Note: the PDK is modified. The flow below ran on ASAP7 with modified .lib files, in which the cells' delays, pin capacitances and power were randomly rescaled. The results are therefore not those of the original ASAP7. The other PDK files (.lef, .gds, wire RC) are unchanged.

## src/rtl/shift_pkg.sv

```systemverilog
// Shared definitions for the 8-bit logical shifter family.
// Holds the direction encoding and the decoder FSM states.
package shift_pkg;

  localparam logic DIR_LEFT  = 1'b0;
  localparam logic DIR_RIGHT = 1'b1;

  typedef enum logic [1:0] {
    IDLE   = 2'd0,
    SEARCH = 2'd1,
    DONE   = 2'd2
  } state_t;

endpackage

```

## src/rtl/shift_decoder_cand.sv

```systemverilog
// Candidate generator: logical zero-fill shift of din by n in direction dir.
// Shared between the decoder and the shifter reference model.
module shift_cand
  import shift_pkg::*;
#(
  parameter int WIDTH = 8,
  parameter int NW    = $clog2(WIDTH)
) (
  input  logic [WIDTH-1:0] din,
  input  logic [NW-1:0]    n,
  input  logic             dir,
  output logic [WIDTH-1:0] shifted
);

  // Select the shift direction for the current candidate
  always_comb begin
    shifted = {WIDTH{1'b0}};
    if (dir == DIR_RIGHT) begin
      shifted = din >> n;
    end else begin
      shifted = din << n;
    end
  end

endmodule

```

## src/rtl/shift_decoder.sv

```systemverilog
// Recovers (n, dir) mapping din to dshift by testing one candidate per clock,
// lowest index first, and returns the first match or a not-found flag.
module shift_decoder
  import shift_pkg::*;
#(
  parameter int WIDTH = 8,
  parameter int NW    = $clog2(WIDTH)
) (
  input  logic             clk,
  input  logic             rst,
  input  logic             in_valid,
  output logic             in_ready,
  input  logic [WIDTH-1:0] din,
  input  logic [WIDTH-1:0] dshift,
  output logic             out_valid,
  input  logic             out_ready,
  output logic             out_found,
  output logic [NW-1:0]    out_n,
  output logic             out_dir
);

  // WIDTH is a power of two, so the last candidate index is all ones
  localparam logic [NW:0] K_LAST = {(NW+1){1'b1}};
  localparam logic [NW:0] K_ONE  = {{NW{1'b0}}, 1'b1};

  state_t           state_r;
  logic [NW:0]      k_r;
  logic [WIDTH-1:0] din_r;
  logic [WIDTH-1:0] dshift_r;
  logic             in_ready_r;
  logic             out_valid_r;
  logic             out_found_r;
  logic [NW-1:0]    out_n_r;
  logic             out_dir_r;

  logic [NW-1:0]    cand_n_s;
  logic             cand_dir_s;
  logic [WIDTH-1:0] cand_word_s;
  logic             match_s;

  assign cand_n_s   = k_r[NW:1];
  assign cand_dir_s = k_r[0];
  assign match_s    = (cand_word_s == dshift_r);

  shift_cand #(.WIDTH(WIDTH), .NW(NW)) u_cand (
    .din     (din_r),
    .n       (cand_n_s),
    .dir     (cand_dir_s),
    .shifted (cand_word_s)
  );

  // Handshake FSM, candidate index and registered result
  always_ff @(posedge clk) begin
    if (rst) begin
      state_r     <= IDLE;
      k_r         <= {(NW+1){1'b0}};
      din_r       <= {WIDTH{1'b0}};
      dshift_r    <= {WIDTH{1'b0}};
      in_ready_r  <= 1'b1;
      out_valid_r <= 1'b0;
      out_found_r <= 1'b0;
      out_n_r     <= {NW{1'b0}};
      out_dir_r   <= 1'b0;
    end else begin
      case (state_r)
        IDLE: begin
          if (in_valid) begin
            din_r      <= din;
            dshift_r   <= dshift;
            k_r        <= {(NW+1){1'b0}};
            in_ready_r <= 1'b0;
            state_r    <= SEARCH;
          end
        end
        SEARCH: begin
          if (match_s) begin
            out_n_r     <= cand_n_s;
            out_dir_r   <= cand_dir_s;
            out_found_r <= 1'b1;
            out_valid_r <= 1'b1;
            state_r     <= DONE;
          end else if (k_r == K_LAST) begin
            out_n_r     <= {NW{1'b0}};
            out_dir_r   <= DIR_LEFT;
            out_found_r <= 1'b0;
            out_valid_r <= 1'b1;
            state_r     <= DONE;
          end else begin
            k_r <= k_r + K_ONE;
          end
        end
        DONE: begin
          if (out_ready) begin
            out_valid_r <= 1'b0;
            in_ready_r  <= 1'b1;
            state_r     <= IDLE;
          end
        end
        default: begin
          state_r     <= IDLE;
          in_ready_r  <= 1'b1;
          out_valid_r <= 1'b0;
        end
      endcase
    end
  end

  assign in_ready  = in_ready_r;
  assign out_valid = out_valid_r;
  assign out_found = out_found_r;
  assign out_n     = out_n_r;
  assign out_dir   = out_dir_r;

endmodule

```

## config.mk

```make
export PLATFORM = asap7
export DESIGN_NAME = shift_decoder
export DESIGN_NICKNAME = d
export VERILOG_FILES = /design/src/rtl/shift_pkg.sv /design/src/rtl/shift_decoder_cand.sv /design/src/rtl/shift_decoder.sv
export SDC_FILE = /design/constraint.sdc
export NUM_CORES = 1
export LEC_CHECK = 0
export BUFFER_PORTS_ARGS = -buffer_cell BUFx2_ASAP7_75t_R
export CAP_MARGIN = 40
export CORE_MARGIN = 1.2
export CORE_UTILIZATION = 55
export CORNER = TC
export CTS_BUF_LIST = BUFx2_ASAP7_75t_R BUFx4_ASAP7_75t_R BUFx8_ASAP7_75t_R
export CTS_CLUSTER_DIAMETER = 8
export CTS_CLUSTER_SIZE = 14
export DETAILED_ROUTE_END_ITERATION = 10
export PLACE_DENSITY = 0.78
export SYNTH_ARGS = -nofsm -noshare
export SYNTH_HDL_FRONTEND = slang
export SYNTH_HIERARCHICAL = 1
export SYNTH_MINIMUM_KEEP_SIZE = 0
export SYNTH_SLANG_ARGS = --single-unit
export TC_NLDM_LIB_FILES = /design/modified/asap7sc7p5t_AO_RVT_TT_nldm_211120.lib /design/modified/asap7sc7p5t_INVBUF_RVT_TT_nldm_220122.lib /design/modified/asap7sc7p5t_OA_RVT_TT_nldm_211120.lib /design/modified/asap7sc7p5t_SIMPLE_RVT_TT_nldm_211120.lib /design/modified/asap7sc7p5t_SEQ_RVT_TT_nldm_220123.lib
```

## constraint.sdc

```tcl
# times in ps, capacitances in fF
create_clock -name clk -period 440 [get_ports clk]
set_clock_uncertainty 10 [all_clocks]
set_input_delay 0 -clock clk [delete_from_list [all_inputs] [get_ports clk]]
set_output_delay 0 -clock clk [all_outputs]
set_load 1 [all_outputs]
```

## asap7_excerpts/config.mk

```make
# From asap7/config.mk (excerpt)
# A value set with ?= is a default, which the design's own settings replace.
export DONT_USE_CELLS          = *x1p*_ASAP7* *xp*_ASAP7*
export DONT_USE_CELLS          += SDF* ICG*
export IO_PLACER_H             ?= M4
export IO_PLACER_V             ?= M5
export MIN_ROUTING_LAYER       ?= M2
export MIN_CLK_ROUTING_LAYER   ?= M4
export MAX_ROUTING_LAYER       ?= M7
```

## asap7_excerpts/tech.lef

```lef
# From asap7/lef/asap7_tech_1x_201209.lef (excerpt)
LAYER M1
  TYPE ROUTING ;
  DIRECTION VERTICAL ;
  PITCH 0.036 ;
  WIDTH 0.018 ;
END M1
LAYER M2
  TYPE ROUTING ;
  DIRECTION HORIZONTAL ;
  WIDTH 0.018 ;
  PITCH 0.045 0.036 ;
END M2
LAYER M3
  TYPE ROUTING ;
  DIRECTION VERTICAL ;
  PITCH 0.036 ;
  WIDTH 0.018 ;
END M3
LAYER M4
  TYPE ROUTING ;
  DIRECTION HORIZONTAL ;
  PITCH 0.048 ;
  WIDTH 0.024 ;
END M4
LAYER M5
  TYPE ROUTING ;
  DIRECTION VERTICAL ;
  PITCH 0.048 ;
  WIDTH 0.024 ;
END M5
LAYER M6
  TYPE ROUTING ;
  DIRECTION HORIZONTAL ;
  PITCH 0.064 ;
  WIDTH 0.032 ;
END M6
LAYER M7
  TYPE ROUTING ;
  DIRECTION VERTICAL ;
  PITCH 0.064 ;
  WIDTH 0.032 ;
  TYPE ROUTING ;
  DIRECTION VERTICAL ;
END M7
# From asap7/lef/asap7sc7p5t_28_R_1x_220121a.lef (excerpt)
SITE asap7sc7p5t
  CLASS CORE ;
  SIZE 0.054 BY 0.270 ;
END asap7sc7p5t
```

## asap7_excerpts/setRC.tcl

```tcl
# From asap7/setRC.tcl (excerpt)
# kohm/um and fF/um, for estimates until the routed wires are extracted.
set_layer_rc -layer M2 -resistance 4.62311E-02 -capacitance 1.84542E-01
set_layer_rc -layer M3 -resistance 3.63251E-02 -capacitance 1.53955E-01
set_layer_rc -layer M4 -resistance 2.03083E-02 -capacitance 1.89434E-01
set_layer_rc -layer M5 -resistance 1.93005E-02 -capacitance 1.71593E-01
set_layer_rc -layer M6 -resistance 1.18619E-02 -capacitance 1.76146E-01
set_layer_rc -layer M7 -resistance 1.25311E-02 -capacitance 1.47030E-01
set_wire_rc -signal -resistance 3.23151E-02 -capacitance 1.73323E-01
set_wire_rc -clock -resistance 5.13971E-02 -capacitance 1.44549E-01
```

## asap7_excerpts/modified/cells.lib

```liberty
/* modified .lib: these are not the original PDK's values */
/* Excerpt of the modified library that the flow read. Cells: for some kinds of gate, the type with
   the most total area after synthesis (run 1). Some cells of the worst setup path after layout (run
   1) are included. Delay tables are given for some arcs of that path, cut to the rows and columns
   near its slews and loads. Where several tables fit an arc's edges, the slowest sets its delay;
   tables that set no delay on this path are left out. Further tables are examples, with their first
   few index points only. All files have the units and conditions of the first. Everything else is
   left out. */
/* /design/modified/asap7sc7p5t_AO_RVT_TT_nldm_211120.lib (modified) */
library (asap7sc7p5t_AO_RVT_TT_nldm_211120) {
  delay_model : table_lookup;
  capacitive_load_unit (1,ff);
  leakage_power_unit : "1pW";
  time_unit : "1ps";
  voltage_unit : "1V";
  nom_voltage : 0.7;
  lu_table_template (delay_template_7x7_x1) {
    variable_1 : input_net_transition;
    variable_2 : total_output_net_capacitance;
  }
  power_lut_template (power_template_7x7_x1) {
    variable_1 : input_transition_time;
    variable_2 : total_output_net_capacitance;
  }
  cell (AO21x1_ASAP7_75t_R) {
    area : 0.08748;
    leakage_power () {
      value : 270.573;
    }
    pin (Y) {
      direction : output;
      function : "(A1 * A2) + (B)";
      max_capacitance : 46.08;
      timing () {
        related_pin : "B";
        timing_sense : positive_unate;
        timing_type : combinational;
        when : "(!A1 * A2)";
        cell_fall (delay_template_7x7_x1) {
          index_1 ("10, 20");
          index_2 ("0.72, 1.44");
          values ( \
            "19.4114, 22.0967", \
            "21.6633, 24.3308" \
          );
        }
      }
      internal_power () {
        related_pin : "B";
        when : "(!A1 * !A2)";
        rise_power (power_template_7x7_x1) {
          index_1 ("5, 10");
          index_2 ("0.72, 1.44");
          values ( \
            "0.068729, 0.0714857", \
            "0.0659002, 0.0685012" \
          );
        }
      }
    }
    pin (A1) {
      direction : input;
      capacitance : 0.511543;
      rise_capacitance : 0.511543;
      fall_capacitance : 0.503681;
    }
    pin (A2) {
      direction : input;
      capacitance : 0.524418;
      rise_capacitance : 0.524418;
      fall_capacitance : 0.524041;
    }
    pin (B) {
      direction : input;
      capacitance : 0.525078;
      rise_capacitance : 0.519349;
      fall_capacitance : 0.525078;
    }
  }
}
/* /design/modified/asap7sc7p5t_INVBUF_RVT_TT_nldm_220122.lib (modified) */
library (asap7sc7p5t_INVBUF_RVT_TT_nldm_211120) {
  lu_table_template (delay_template_7x7_x1) {
    variable_1 : input_net_transition;
    variable_2 : total_output_net_capacitance;
  }
  cell (BUFx3_ASAP7_75t_R) {
    area : 0.08748;
    pin (Y) {
      direction : output;
      function : "A";
      max_capacitance : 92.16;
      timing () {
        related_pin : "A";
        timing_sense : positive_unate;
        timing_type : combinational;
        cell_fall (delay_template_7x7_x1) {
          index_1 ("40, 80, 160");
          index_2 ("1.44, 2.88, 5.76");
          values ( \
            "23.9943, 25.974, 29.2552", \
            "31.2817, 33.4115, 36.8841", \
            "41.2447, 43.6679, 47.4286" \
          );
        }
      }
    }
    pin (A) {
      direction : input;
      capacitance : 0.642182;
      rise_capacitance : 0.642182;
      fall_capacitance : 0.642157;
    }
  }
  cell (BUFx6f_ASAP7_75t_R) {
    area : 0.1458;
    leakage_power () {
      value : 515.683;
    }
    pin (Y) {
      direction : output;
      function : "A";
      max_capacitance : 184.32;
    }
    pin (A) {
      direction : input;
      capacitance : 1.22693;
      rise_capacitance : 1.22572;
      fall_capacitance : 1.22693;
    }
  }
  cell (INVx1_ASAP7_75t_R) {
    area : 0.04374;
    leakage_power () {
      value : 127.385;
    }
    pin (Y) {
      direction : output;
      function : "!A";
      max_capacitance : 46.08;
      timing () {
        related_pin : "A";
        timing_sense : negative_unate;
        timing_type : combinational;
        cell_fall (delay_template_7x7_x1) {
          index_1 ("10, 20, 40");
          index_2 ("2.88, 5.76, 11.52, 23.04");
          values ( \
            "13.9466, 22.7002, 40.1953, 75.2576", \
            "17.2976, 26.0352, 43.6151, 78.5225", \
            "23.1082, 32.9461, 50.4357, 85.2858" \
          );
        }
      }
    }
    pin (A) {
      direction : input;
      capacitance : 0.719116;
      rise_capacitance : 0.719116;
      fall_capacitance : 0.718791;
    }
  }
}
/* /design/modified/asap7sc7p5t_OA_RVT_TT_nldm_211120.lib (modified) */
library (asap7sc7p5t_OA_RVT_TT_nldm_211120) {
  lu_table_template (delay_template_7x7_x1) {
    variable_1 : input_net_transition;
    variable_2 : total_output_net_capacitance;
  }
  power_lut_template (power_template_7x7_x1) {
    variable_1 : input_transition_time;
    variable_2 : total_output_net_capacitance;
  }
  cell (OA211x2_ASAP7_75t_R) {
    area : 0.11664;
    leakage_power () {
      value : 204.395;
    }
    pin (Y) {
      direction : output;
      function : "(A1 * B * C) + (A2 * B * C)";
      max_capacitance : 92.16;
      internal_power () {
        related_pin : "C";
        when : "(!A1 * A2 * B)";
        rise_power (power_template_7x7_x1) {
          index_1 ("5, 10, 20");
          index_2 ("1.44, 2.88, 5.76");
          values ( \
            "0.162381, 0.167715, 0.17453", \
            "0.160681, 0.166135, 0.173417", \
            "0.159469, 0.164505, 0.17135" \
          );
        }
      }
    }
    pin (A1) {
      direction : input;
      capacitance : 0.595472;
      rise_capacitance : 0.58941;
      fall_capacitance : 0.595472;
    }
    pin (A2) {
      direction : input;
      capacitance : 0.630628;
      rise_capacitance : 0.630314;
      fall_capacitance : 0.630628;
    }
    pin (B) {
      direction : input;
      capacitance : 0.480451;
      rise_capacitance : 0.480451;
      fall_capacitance : 0.47281;
    }
    pin (C) {
      direction : input;
      capacitance : 0.493434;
      rise_capacitance : 0.493434;
      fall_capacitance : 0.482944;
    }
  }
  cell (OAI21x1_ASAP7_75t_R) {
    area : 0.11664;
    pin (Y) {
      direction : output;
      function : "(!A1 * !A2) + (!B)";
      max_capacitance : 46.08;
      timing () {
        related_pin : "A1";
        timing_sense : negative_unate;
        timing_type : combinational;
        cell_rise (delay_template_7x7_x1) {
          index_1 ("20, 40");
          index_2 ("0.72, 1.44, 2.88");
          values ( \
            "10.4966, 12.6161, 16.614", \
            "13.6452, 16.4427, 21.2044" \
          );
        }
      }
    }
    pin (A1) {
      direction : input;
      capacitance : 1.35713;
      rise_capacitance : 1.35713;
      fall_capacitance : 1.3384;
    }
    pin (A2) {
      direction : input;
      capacitance : 1.16205;
      rise_capacitance : 1.16205;
      fall_capacitance : 1.16195;
    }
    pin (B) {
      direction : input;
      capacitance : 1.52584;
      rise_capacitance : 1.52323;
      fall_capacitance : 1.52584;
    }
  }
}
/* /design/modified/asap7sc7p5t_SIMPLE_RVT_TT_nldm_211120.lib (modified) */
library (asap7sc7p5t_SIMPLE_RVT_TT_nldm_211120) {
  lu_table_template (delay_template_7x7_x1) {
    variable_1 : input_net_transition;
    variable_2 : total_output_net_capacitance;
  }
  cell (AND3x1_ASAP7_75t_R) {
    area : 0.08748;
    leakage_power () {
      value : 122.927;
    }
    pin (Y) {
      direction : output;
      function : "(A * B * C)";
      max_capacitance : 46.08;
    }
    pin (A) {
      direction : input;
      capacitance : 0.607448;
      rise_capacitance : 0.606775;
      fall_capacitance : 0.607448;
    }
    pin (B) {
      direction : input;
      capacitance : 0.569605;
      rise_capacitance : 0.569605;
      fall_capacitance : 0.557334;
    }
    pin (C) {
      direction : input;
      capacitance : 0.568859;
      rise_capacitance : 0.568859;
      fall_capacitance : 0.555455;
    }
  }
  cell (AND4x2_ASAP7_75t_R) {
    area : 0.11664;
    pin (Y) {
      direction : output;
      function : "(A * B * C * D)";
      max_capacitance : 92.16;
      timing () {
        related_pin : "A";
        timing_sense : positive_unate;
        timing_type : combinational;
        cell_rise (delay_template_7x7_x1) {
          index_1 ("5, 10");
          index_2 ("1.44, 2.88");
          values ( \
            "35.0757, 40.1029", \
            "36.1508, 41.2429" \
          );
        }
      }
    }
    pin (A) {
      direction : input;
      capacitance : 0.611925;
      rise_capacitance : 0.610928;
      fall_capacitance : 0.611925;
    }
    pin (B) {
      direction : input;
      capacitance : 0.56769;
      rise_capacitance : 0.56769;
      fall_capacitance : 0.556429;
    }
    pin (C) {
      direction : input;
      capacitance : 0.565143;
      rise_capacitance : 0.565143;
      fall_capacitance : 0.552527;
    }
    pin (D) {
      direction : input;
      capacitance : 0.58279;
      rise_capacitance : 0.58279;
      fall_capacitance : 0.569722;
    }
  }
  cell (NAND2x1_ASAP7_75t_R) {
    area : 0.08748;
    leakage_power () {
      value : 176.085;
    }
    pin (Y) {
      direction : output;
      function : "(!A) + (!B)";
      max_capacitance : 46.08;
      timing () {
        related_pin : "A";
        timing_sense : negative_unate;
        timing_type : combinational;
        cell_rise (delay_template_7x7_x1) {
          index_1 ("5, 10");
          index_2 ("0.72, 1.44, 2.88");
          values ( \
            "7.67905, 9.87256, 14.1509", \
            "8.94845, 11.214, 15.478" \
          );
        }
      }
    }
    pin (A) {
      direction : input;
      capacitance : 0.930772;
      rise_capacitance : 0.930772;
      fall_capacitance : 0.896733;
    }
    pin (B) {
      direction : input;
      capacitance : 0.930911;
      rise_capacitance : 0.929512;
      fall_capacitance : 0.930911;
    }
  }
  cell (NOR2x1_ASAP7_75t_R) {
    area : 0.08748;
    leakage_power () {
      value : 106.682;
    }
    pin (Y) {
      direction : output;
      function : "(!A * !B)";
      max_capacitance : 46.08;
      timing () {
        related_pin : "A";
        timing_sense : negative_unate;
        timing_type : combinational;
        cell_rise (delay_template_7x7_x1) {
          index_1 ("5, 10, 20");
          index_2 ("0.72, 1.44");
          values ( \
            "6.17244, 8.03836", \
            "7.17242, 9.05307", \
            "8.76012, 10.8528" \
          );
        }
      }
    }
    pin (A) {
      direction : input;
      capacitance : 1.27173;
      rise_capacitance : 1.22395;
      fall_capacitance : 1.27173;
    }
    pin (B) {
      direction : input;
      capacitance : 1.29182;
      rise_capacitance : 1.29182;
      fall_capacitance : 1.28868;
    }
  }
  cell (OR4x1_ASAP7_75t_R) {
    area : 0.10206;
    leakage_power () {
      value : 147.453;
    }
    pin (Y) {
      direction : output;
      function : "(A) + (B) + (C) + (D)";
      max_capacitance : 46.08;
      timing () {
        related_pin : "A";
        timing_sense : positive_unate;
        timing_type : combinational;
        cell_fall (delay_template_7x7_x1) {
          index_1 ("10, 20, 40");
          index_2 ("0.72, 1.44, 2.88");
          values ( \
            "25.7101, 28.9251, 34.1475", \
            "27.5509, 30.7731, 35.9748", \
            "32.0797, 35.279, 40.44" \
          );
        }
      }
    }
    pin (A) {
      direction : input;
      capacitance : 0.786951;
      rise_capacitance : 0.786951;
      fall_capacitance : 0.782097;
    }
    pin (B) {
      direction : input;
      capacitance : 0.728449;
      rise_capacitance : 0.714218;
      fall_capacitance : 0.728449;
    }
    pin (C) {
      direction : input;
      capacitance : 0.723066;
      rise_capacitance : 0.708878;
      fall_capacitance : 0.723066;
    }
    pin (D) {
      direction : input;
      capacitance : 0.748746;
      rise_capacitance : 0.732325;
      fall_capacitance : 0.748746;
    }
  }
  cell (XOR2x1_ASAP7_75t_R) {
    area : 0.17496;
    leakage_power () {
      value : 519.839;
    }
    pin (Y) {
      direction : output;
      function : "(A * !B) + (!A * B)";
      max_capacitance : 46.08;
    }
    pin (A) {
      direction : input;
      capacitance : 1.38229;
      rise_capacitance : 1.38229;
      fall_capacitance : 1.36753;
    }
    pin (B) {
      direction : input;
      capacitance : 1.38555;
      rise_capacitance : 1.38555;
      fall_capacitance : 1.34753;
    }
  }
  cell (XOR2x2_ASAP7_75t_R) {
    area : 0.16038;
    pin (Y) {
      direction : output;
      function : "(A * !B) + (!A * B)";
      max_capacitance : 92.16;
      timing () {
        related_pin : "B";
        timing_sense : negative_unate;
        timing_type : combinational;
        when : "A";
        cell_rise (delay_template_7x7_x1) {
          index_1 ("10, 20");
          index_2 ("1.44, 2.88, 5.76");
          values ( \
            "29.8192, 33.117, 38.7632", \
            "32.8333, 36.1307, 41.7937" \
          );
        }
      }
    }
    pin (A) {
      direction : input;
      capacitance : 0.837962;
      rise_capacitance : 0.763624;
      fall_capacitance : 0.837962;
    }
    pin (B) {
      direction : input;
      capacitance : 0.884548;
      rise_capacitance : 0.884548;
      fall_capacitance : 0.877547;
    }
  }
}
/* /design/modified/asap7sc7p5t_SEQ_RVT_TT_nldm_220123.lib (modified) */
library (asap7sc7p5t_SEQ_RVT_TT_nldm_220123) {
  lu_table_template (delay_template_7x7) {
    variable_1 : input_net_transition;
    variable_2 : total_output_net_capacitance;
  }
  power_lut_template (passive_power_template_7x1) {
    variable_1 : input_transition_time;
  }
  cell (DFFHQNx1_ASAP7_75t_R) {
    area : 0.2916;
    leakage_power () {
      value : 321.632;
    }
    pin (QN) {
      direction : output;
      function : "IQN";
      max_capacitance : 46.08;
      timing () {
        related_pin : "CLK";
        timing_sense : non_unate;
        timing_type : rising_edge;
        cell_rise (delay_template_7x7) {
          index_1 ("10, 20, 40, 80");
          index_2 ("0.72, 1.44");
          values ( \
            "39.3752, 43.3267", \
            "42.0144, 45.967", \
            "46.389, 50.3434", \
            "52.4211, 56.3601" \
          );
        }
      }
    }
    pin (CLK) {
      direction : input;
      capacitance : 0.479483;
      rise_capacitance : 0.479212;
      fall_capacitance : 0.479483;
      internal_power () {
        when : "(!D * !QN)";
        fall_power (passive_power_template_7x1) {
          index_1 ("5, 10");
          values ( \
            "0.350041, 0.347947" \
          );
        }
      }
    }
    pin (D) {
      direction : input;
      capacitance : 0.56441;
      rise_capacitance : 0.56441;
      fall_capacitance : 0.561263;
    }
    ff (IQN,IQNN) {
      clocked_on : "CLK";
      next_state : "!D";
    }
  }
}
```

# results with the modified .lib
; ---- Use of the excerpt's cells after synthesis (run 1)
[synth_cell_usage]
columns = lib_cell, n, total_area_um2
row1 = DFFHQNx1, 29, 8.456
row2 = OA211x2, 24, 2.799
row3 = AO21x1, 25, 2.187
row4 = AND3x1, 22, 1.925
row5 = XOR2x1, 7, 1.225
row6 = INVx1, 27, 1.181
row7 = OR4x1, 11, 1.123
row8 = NAND2x1, 10, 0.875
row9 = BUFx6f, 5, 0.729
row10 = OAI21x1, 6, 0.700
row11 = NOR2x1, 7, 0.612
row12 = AND4x2, 2, 0.233
row13 = BUFx3, 2, 0.175
row14 = XOR2x2, 1, 0.160
row15 = other types (17), 62, 6.211
row16 = total, 240, 28.591

; ---- Slew, load and delay along the final worst setup path (run 1)
; Extracted parasitics: loads include the wires, and delays are computed at the effective capacitance, not at the whole load.
[layout_launch]
kind = register -> register
launch_clock_arrival_ps = 42.0
[layout_arcs]
columns = lib_cell, pins, edges, input_wire_delay_ps, input_transition_ps, load_cap_fF, cell_delay_ps, t_out_ps
row1 = DFFHQNx1, CLK to QN, rise to rise, 0.0, 24.0, 1.40, 46.6, 88.5
row2 = INVx1, A to Y, rise to fall, 0.1, 19.6, 9.46, 36.1, 124.7
row3 = BUFx3, A to Y, fall to fall, 1.7, 67.0, 5.66, 34.0, 160.5
row4 = AO21x1, A2 to Y, fall to fall, 0.7, 16.9, 1.19, 21.4, 182.5
row5 = AO21x1, B to Y, fall to fall, 0.1, 11.8, 0.55, 19.2, 201.8
row6 = OA211x2, C to Y, fall to fall, 0.0, 8.4, 1.25, 26.3, 228.1
row7 = OR4x1, A to Y, fall to fall, 0.2, 10.3, 0.99, 26.9, 255.2
row8 = XOR2x2, B to Y, fall to rise, 0.1, 12.5, 0.66, 28.8, 284.0
row9 = AND4x2, A to Y, rise to rise, 0.0, 8.0, 2.35, 38.8, 322.9
row10 = AND3x1, B to Y, rise to rise, 0.3, 22.6, 6.75, 56.1, 379.3
row11 = INVx2, A to Y, rise to fall, 0.9, 71.1, 4.24, 24.3, 404.4
row12 = OAI21x1, A1 to Y, fall to rise, 0.2, 29.6, 0.68, 11.9, 416.5
[layout_capture]
arrival_ps = 416.6
required_ps = 463.2
setup_slack_ps = 46.7

# results with the modified .lib
==> metrics.csv, run 1 <==
metric,value,unit
outcome,"finished, final reports clean",
path_cells,INVx1 > BUFx3 > AO21x1 > AO21x1 > OA211x2 > OR4x1 > XOR2x2 > AND4x2 > AND3x1 > INVx2 > OAI21x1,
cts_tree,done,
cp.depth,11,
power,177,uW
final_cells,361,
holdCritPathClass,in -> reg,
ys_ff_latch,29,
die_w,9.61,um
synth_cell_types,31,
synth_warnings,33,
fmax,2540,MHz
die_h,9.61,um
start_util,0.571,
mostFrequentLayoutCell,BUFx2,
dieArea,92.4,um^2
start_kind,flip-flop,
port_buffers,26,
dp_hpwl,396,um
clock_latency,44,ps
synth_fp_nets,260,
setup_viol,0,
clock_path_buffers,2,
grt_pass1_wl,1.01,mm
grt_max_degree,26,
r2r_slack,47,ps
max_cap_violations,0,
slew_violations,0,
worstSetupPathType,reg -> reg,
core-area,50.0,um^2
seq_area_frac_synth,0.296,
fill_cells,251,
leakage,0.0502,uW
nets,328,
grt_pass1_vias,2326,
cp_num_buf_inv,3,
grt_usage,0.0847,
dr.first_iter.drc_count,59,
ant_nets,0,
grt_overflow_total,0,
clock_sinks,29,
h-tree-depth,2,
slowest_stage,AND3x1,
drt_pass1_iterations,4,
vias,2415,
dp_cells,306,
period_needed,393,ps
place.gp.congestion,0.541,
slowest_delay,56,ps
synth_cells,240,
cts_setup_buffers,0,
synthTopCellsByArea,"DFFHQNx1 (30%), OA211x2 (9.8%), AO21x1 (7.6%), AND3x1 (6.7%), AND2x2 (5.2%)",
rows,26,
worstMarginPinSlew,169,ps
cts_buffers,5,
drc,0,
most-common-layout-cells,"BUFx2 (79), DFFHQNx1 (29), INVx1 (27), AO21x1 (25), OA211x2 (24)",
viasPerCell,6.69,
cp_max_fo,10,
hold-path-cell-count,4,
endpoint_kind,flip-flop,
synth_top_cell_area_share,0.296,
drive_gt1_frac,0.489,
reg2reg_depth,11,
hold_viol,0,
timing.final.crit_share,0.894,
grt_setup_unrepaired,false,
drt-total-wl,596,um
cpMostUsedCell,AO21x1,
critPathArrivalTime,417,ps
max_slew_margin,0.472,
setup_tns,0,ps
clk_pin_slew,25,ps
crit_required,463,ps
synthArstFlopShare,0,
diodes,0,
wire_per_inst,1.65,um
area_growth,22.1,%
synth_area_per_cell,0.119,um^2
syn_area,28.6,um^2
pin_count,27,
synthFlopType,DFFHQNx1,
clock-root-buffer,BUFx2,
p_per_area,5070,nW/um^2
synth_area_leader_cell,DFFHQNx1,
ir_drop,1310,uV
cp_top_family,simple AND/OR/NAND/NOR gates,
## worst paths after layout
check / startpoint / endpoint
min: din[4] / din_r[4]$_SDFFE_PP0P_
max reg2reg: k_r[1]$_SDFFE_PP0P_ / out_n[2]$_SDFFE_PP0P_
max: k_r[1]$_SDFFE_PP0P_ / out_n[2]$_SDFFE_PP0P_
min reg2reg: out_n[0]$_SDFFE_PP0P_ / out_n[0]$_SDFFE_PP0P_
## flip-flops by register name, indices dropped and copies added (netlist names)
signal	cells
din_r	8
dshift_r	8
in_ready	1
k_r	4
out_dir	1
out_found	1
out_n	3
out_valid	1
state_r	2
## worst reg2reg max path: cells and delay by family (launching register included)
family	cells	stage delay [ps]
flip-flops	1	47
XOR/XNOR	1	29
AND/OR/NAND/NOR	3	122
buffers and inverters	3	97
AO/OA/AOI/OAI	4	80
## cells in the mapped netlist, types with 2 or more instances
master,instances
NOR2x1,7
AO21x1,25
OA211x2,24
OR2x2,11
XOR2x1,7
OR4x1,11
INVx1,27
BUFx6f,5
BUFx2,9
BUFx3,2
NAND3x1,2
NAND2x1,10
DFFHQNx1,29
OR3x1,3
OA221x2,3
AND4x2,2
OAI21x1,6
AND4x1,7
AND3x1,22
AND2x2,17
## metal layers
metal / GRT usage / wire length, um
M2: 0.178 / 214
M3: 0.177 / 301
M4: 0.0299 / 62
M5: 0.0241 / 17
M6: 0 / 0
M7: 0 / 0
## power by group
group | switching (uW) | internal [uW]
combinational | 41.5 | 32.2
clock | 29.2 | 13.6
sequential | 6.12 | 54.3
total | 76.7 | 100
## final cells by class
type	instances	area [um^2]	share of cell area
clock buffer	7	0.612	0.0175
clock inverter	1	0.0729	0.00209
inverter	29	1.31	0.0376
multi-input combinational	166	17.3	0.495
sequential	29	8.46	0.242
tap	52	1.52	0.0434
timing repair buffer	77	5.67	0.162
## timing repair
action,4_1_cts,5_1_grt
endpoints found under the hold margin,27,3
gates resized for setup,0,0
hold buffers,44,3
## stage by stage
stage | hold slack (ps) | area, um^2 | utilization | setup WS, ps
2_1_floorplan | 2.14 | 28.6 | - | 78.6
3_5_place_dp | 15.9 | 30.8 | 0.615 | 49.0
3_3_place_gp | 15.7 | 30.8 | 0.615 | 50.3
6_report | 1.50 | 34.9 | 0.698 | 46.7
4_1_cts | 0.0846 | 34.7 | 0.693 | 49.9
5_1_grt | 0.472 | 34.9 | 0.698 | 35.3
## cell families (layout without fill, tap and decap cells)
kind of cell | Yosys count | in the layout | share of synthesized area
XOR/XNOR | 8 | 8 | 0.0484
flip-flops | 29 | 29 | 0.296
buffers and inverters | 45 | 114 | 0.100
AND/OR/NAND/NOR | 97 | 97 | 0.319
AO/OA/AOI/OAI | 61 | 61 | 0.237
No activity file was read; power rests on OpenSTA's default activity.
==> run 2, diff against run 1 <==
CORE_UTILIZATION = 54   (was 55)
PLACE_DENSITY = 0.79   (was 0.78)
clock period = 330 ps   (was 440 ps; I/O delays follow)
# results with the modified .lib
==> metrics.csv, run 2 (synthesis results as in run 1) <==
metric,value,unit,change
h-tree-depth,2,,unchanged
grt_max_degree,23,,-12%
drt-total-wl,649,um,+8.9%
regToRegStartpoint,k_r[2]$_SDFFE_PP0P_,,
vias,2570,,+6.4%
path_cells,INVx2 > BUFx6f > AO21x1 > AO21x1 > OA211x2 > OR4x1 > XOR2x2 > AND4x2 > AND3x1 > BUFx6f > INVx4 > OAI21x1,,
area_growth,32.6,%,
most-common-layout-cells,"BUFx2 (80), DFFHQNx1 (29), BUFx3 (25), INVx1 (24), OA211x2 (24)",,
port_buffers,26,,unchanged
holdCritPathClass,in -> reg,,
slowest_stage,DFFHQNx1,,
ir_drop,1670,uV,+28%
grt_usage,0.0891,,+0.00445
pin_count,27,,unchanged
crit_required,353,ps,-110 ps
dp_slack,-11.2,ps,-60.3 ps
hold_viol,0,,unchanged
fmax,2980,MHz,+17%
endpoint_kind,flip-flop,,
r2r_slack,-5,ps,-52 ps
p_per_area,6550,nW/um^2,+29%
startpoint,k_r[2]$_SDFFE_PP0P_,,
die_h,9.68,um,+0.69%
critPathArrivalTime,358,ps,-58 ps
clock_latency,44,ps,about the same
cp_num_buf_inv,4,,+1
worstMarginPinSlew,140,ps,-28.7 ps
wire_per_inst,1.67,um,+1.3%
mostFrequentLayoutCell,BUFx2,,
dieArea,93.6,um^2,+1.4%
largestRegisters,"din_r (8), dshift_r (8), k_r (4)",,
grt_overflow_total,0,,unchanged
grt_pass1_vias,2292,,-1.5%
max_slew_margin,0.562,,+0.0897
ant_nets,0,,unchanged
core-area,50.4,um^2,+0.76%
power,248,uW,+40%
worstSetupPathType,reg -> reg,,
setup_viol,8,,+8
cp_max_fo,7,,-3
drt-m2-wl,236,um,+10%
timing.final.crit_share,1.02,,+0.122
drc,0,,unchanged
viasPerCell,6.62,,-0.99%
drt_pass1_iterations,4,,unchanged
slew_violations,0,,unchanged
start_kind,flip-flop,,
period_needed,335,ps,-58.2 ps
dr_wl_m4,67,um,+8.1%
clock-root-buffer,BUFx2,,
clock_path_buffers,2,,unchanged
grt_setup_unrepaired,true,,
slowest_delay,50,ps,-6 ps
rows,26,,unchanged
clock_sinks,29,,unchanged
leakage,0.0589,uW,+17%
cp_top_family,simple AND/OR/NAND/NOR gates,,
grt_pass1_wl,1.04,mm,+3.5%
diodes,0,,unchanged
die_w,9.68,um,+0.69%
nets,355,,+8.2%
dr.first_iter.drc_count,68,,+15%
m3RoutedLength,328,um,+9.0%
min_from,rst,,
setup_tns,-28.0,ps,-28.0 ps
place.gp.congestion,0.547,,+1.0%
start_util,0.567,,-0.00430
failed_checks,setup timing,,
clk_pin_slew,26,ps,about the same
drive_gt1_frac,0.551,,+0.0619
max_cap_violations,0,,unchanged
final_core_util,0.752,,+0.0543
dp_hpwl,422,um,+6.5%
cts_buffers,5,,unchanged
outcome,finished with violations,,
setup_ws,-5.18,ps,-51.8 ps
cts_tree,done,,
## run 2: cell types whose count changed in the layout (fill, tap and decap cells not counted), moves of 2 or more
cell / delta
BUFx3: +21
AND2x4: +2
AO21x1: -2
INVx2: +2
AO21x2: +2
INVx1: -3
BUFx6f: +5
AND2x2: -2
## run 2: layer usage
layer / part of all wire / track usage / vias up
M7: 0 / 0 / -
M6: 0 / 0 / 0
M5: 0.026 / 0.0256 / 0
M4: 0.10 / 0.0295 / 18
M3: 0.51 / 0.181 / 188
M2: 0.36 / 0.195 / 1346
M1: - / - / 1018
## run 2: path summary, 6_finish.rpt
check / endpoint / cells after the start
hold reg to reg: out_n[0]$_SDFFE_PP0P_ / 2
hold / removal: out_dir$_SDFFE_PP0P_ / 6
setup / recovery: out_n[2]$_SDFFE_PP0P_ / 12
setup reg to reg: out_n[2]$_SDFFE_PP0P_ / 12
## run 2: stage by stage
stage	hold slack [ps]	cell area, um^2	std cells
floorplan	2.14	28.8	240
global placement	15.7	32.9	327
detailed placement	15.9	32.9	327
CTS	0.0714	37.4	381
global route	5.48	37.9	388
finish	6.71	37.9	388
## run 2: repair_timing
action | CTS | global route
gates resized for setup | 13 | 1
hold buffers | 40 | 7
endpoints found under the hold margin | 27 | 7
setup buffers | 5 | 0
cloned | 1 | 0
pin swaps | 15 | 8
endpoints found under the setup margin | 10 | 11
## run 2: area by class of cell
cell class                      count  area (um^2)
Tap cell                           52         1.52
Clock buffer                        7        0.612
Inverter                           29         1.41
Multi-Input combinational cell    166         17.5
Timing Repair Buffer              104         8.31
Sequential cell                    29         8.46
Clock inverter                      1       0.0729
Fill cell                         236         12.5
## run 2: worst register-to-register path: stages (launching register included)
cell and delay (ps):
DFFHQNx1 50, INVx2 14, BUFx6f 18, AO21x1 23, AO21x1 20, OA211x2 25
OR4x1 27, XOR2x2 28, AND4x2 38, AND3x1 32, BUFx6f 20, INVx4 11
OAI21x1 8
## run 2: where the power goes
part           internal, uW  leakage (uW)  switching, uW  total, uW
clock                  18.2       0.00101           39.0       57.2
sequential             72.4       0.00909           7.34       79.7
combinational          49.6        0.0488           61.6        111
==> run 3, diff against run 2 <==
CORE_MARGIN = 2   (was 1.2)
CORE_UTILIZATION = 35   (was 54)
PLACE_DENSITY = unset   (was 0.79)
# results with the modified .lib
==> metrics.csv, run 3 (synthesis results as in run 1) <==
metric,value,unit,change
dieArea,170,um^2,+82%
power,247,uW,-0.57%
clock_sinks,29,,unchanged
clock_path_buffers,2,,unchanged
die_h,13.0,um,+35%
grt_pass1_vias,2332,,+1.7%
path_cells,INVx2 > BUFx6f > AO21x1 > AO21x1 > OA211x2 > OR4x1 > XOR2x2 > AND4x2 > AND3x1 > BUFx6f > NOR2x1 > AO21x1,,
fin_area,38.4,um^2,+1.4%
start_kind,flip-flop,,
crit_required,360,ps,+6 ps
grt_pass1_wl,1.07,mm,+3.0%
clock_latency,42,ps,-2 ps
rows,32,,+23%
largestRegisters,"din_r (8), dshift_r (8), k_r (4)",,
h-tree-depth,2,,unchanged
max_cap_violations,0,,unchanged
m3RoutedLength,313,um,-4.6%
grt_max_degree,26,,+13%
slowest_stage,DFFHQNx1,,
dp_slack,-9.17,ps,+2.05 ps
cts_tree,done,,
reg2reg_depth,12,,unchanged
leakage,0.0595,uW,+1.1%
max_slew_margin,0.572,,+0.0107
clk_pin_slew,26,ps,about the same
hold_viol,0,,unchanged
dr.first_iter.drc_count,86,,+26%
wire_per_inst,1.64,um,-2.0%
outcome,finished with violations,,
most-common-layout-cells,"BUFx2 (80), DFFHQNx1 (29), BUFx3 (26), INVx1 (24), OA211x2 (24)",,
port_buffers,26,,unchanged
cts_buffers,5,,unchanged
critPathArrivalTime,364,ps,+6 ps
p_per_area,6420,nW/um^2,-1.9%
drt_pass1_iterations,2,,-2
failed_checks,setup timing,,
vias,2512,,-2.3%
die_w,13.0,um,+35%
holdCritPathClass,in -> reg,,
period_needed,335,ps,-0.679 ps
core-area,77.4,um^2,+54%
r2r_slack,-5,ps,about the same
slew_violations,0,,unchanged
setup_ws,-4.51,ps,+0.679 ps
min_from,din[2],,
mostFrequentLayoutCell,BUFx2,,
drive_gt1_frac,0.550,,about the same
grt_overflow_total,0,,unchanged
hold_path_end,din_r[2]$_SDFFE_PP0P_,,
whs,1.29,ps,-5.41 ps
drt-total-wl,659,um,+1.5%
hold-path-cell-count,4,,-2
grt_setup_unrepaired,true,,
viasPerCell,6.25,,-5.7%
timing.final.crit_share,1.01,,-0.00206
drt-m2-wl,268,um,+14%
area_growth,34.4,%,
drc,0,,unchanged
regToRegStartpoint,k_r[2]$_SDFFE_PP0P_,,
clock-root-buffer,BUFx2,,
fmax,2990,MHz,+0.20%
ant_nets,0,,unchanged
worstMarginPinSlew,137,ps,-3.41 ps
endpoint_kind,flip-flop,,
nets,357,,+0.56%
dpl_cell_area,33.8,um^2,+2.9%
cpMostUsedCell,AO21x1,,
grt_usage,0.0480,,-0.0412
dr_wl_m4,55,um,-18%
pin_count,27,,unchanged
cp_max_fo,7,,unchanged
setup_viol,8,,unchanged
dp_hpwl,481,um,+14%
start_util,0.369,,-0.198
worstReg2RegEnd,out_dir$_SDFFE_PP0P_,,
slowest_delay,50,ps,about the same
diodes,0,,unchanged
final_core_util,0.496,,-0.256
place.gp.congestion,0.586,,+7.2%
worstSetupPathType,reg -> reg,,
ir_drop,1870,uV,+12%
run 3: cell count changes in the layout (fill, tap and decap cells not counted):
cell,delta
BUFx6f,+1
BUFx3,+1
NOR2x2,-1
NOR2x1,+1
run 3: area by class of cell:
cell class	count	area (um^2)
multi-input cells	166	17.5
well taps	64	1.87
clock inverters	1	0.0729
clock buffers	7	0.612
fillers	420	39.0
flip-flops and latches	29	8.46
repair buffers	106	8.54
inverters	29	1.41
run 3: how the worst max path moves through the flow:
stage	from	to	slack [ps]	depth (start not counted)
finish	k_r[2]$_SDFFE_PP0P_	out_dir$_SDFFE_PP0P_	-5	12
global placement	k_r[2]$_SDFFE_PP0P_	k_r[2]$_SDFFE_PP0P_	-6	12
floorplan	k_r[1]$_SDFFE_PP0P_	k_r[2]$_SDFFE_PP0P_	-25	13
global route	k_r[2]$_SDFFE_PP0P_	out_dir$_SDFFE_PP0P_	-11	12
detailed placement	k_r[2]$_SDFFE_PP0P_	k_r[2]$_SDFFE_PP0P_	-9	12
CTS	k_r[2]$_SDFFE_PP0P_	out_dir$_SDFFE_PP0P_	-1	12
run 3: per-stage QoR:
| step | setup TNS, ps | std cells |
|---|---|---|
| 2_1_floorplan | -125 | 240 |
| 3_3_place_gp | -16.8 | 344 |
| 3_5_place_dp | -26.2 | 344 |
| 4_1_cts | -3.47 | 398 |
| 5_1_grt | -77.0 | 402 |
| 6_report | -14.5 | 402 |
run 3: what timing repair did:
action                     4_1_cts  5_1_grt
hold buffers                    43        3
resized for setup                4        4
pin swaps                        8        4
cloned                           1        1
setup endpoints to repair        9       10
setup buffers                    2        0
hold endpoints to repair        27        3
run 3: per-layer routing:
layer / share of wire / GRT usage
M2: 0.41 / 0.111
M3: 0.47 / 0.0899
M4: 0.083 / 0.0182
M5: 0.032 / 0.0143
M6: 0 / 0
M7: 0 / 0
run 3: worst max-delay path: cells and delay by family, from the launching register on:
kind / cells / cell delay (ps)
XOR/XNOR: 1 / 29
AND/OR/NAND/NOR: 4 / 102
AO/OA/AOI/OAI: 4 / 84
buffers and inverters: 3 / 53
flip-flops: 1 / 50
run 3: report_power, final:
group          switching (uW)  internal (uW)  leakage (uW)  total (uW)
Sequential               7.06           72.4       0.00909        79.5
Combinational            60.8           50.4        0.0494         111
Clock                    37.8           18.2       0.00101        56.0
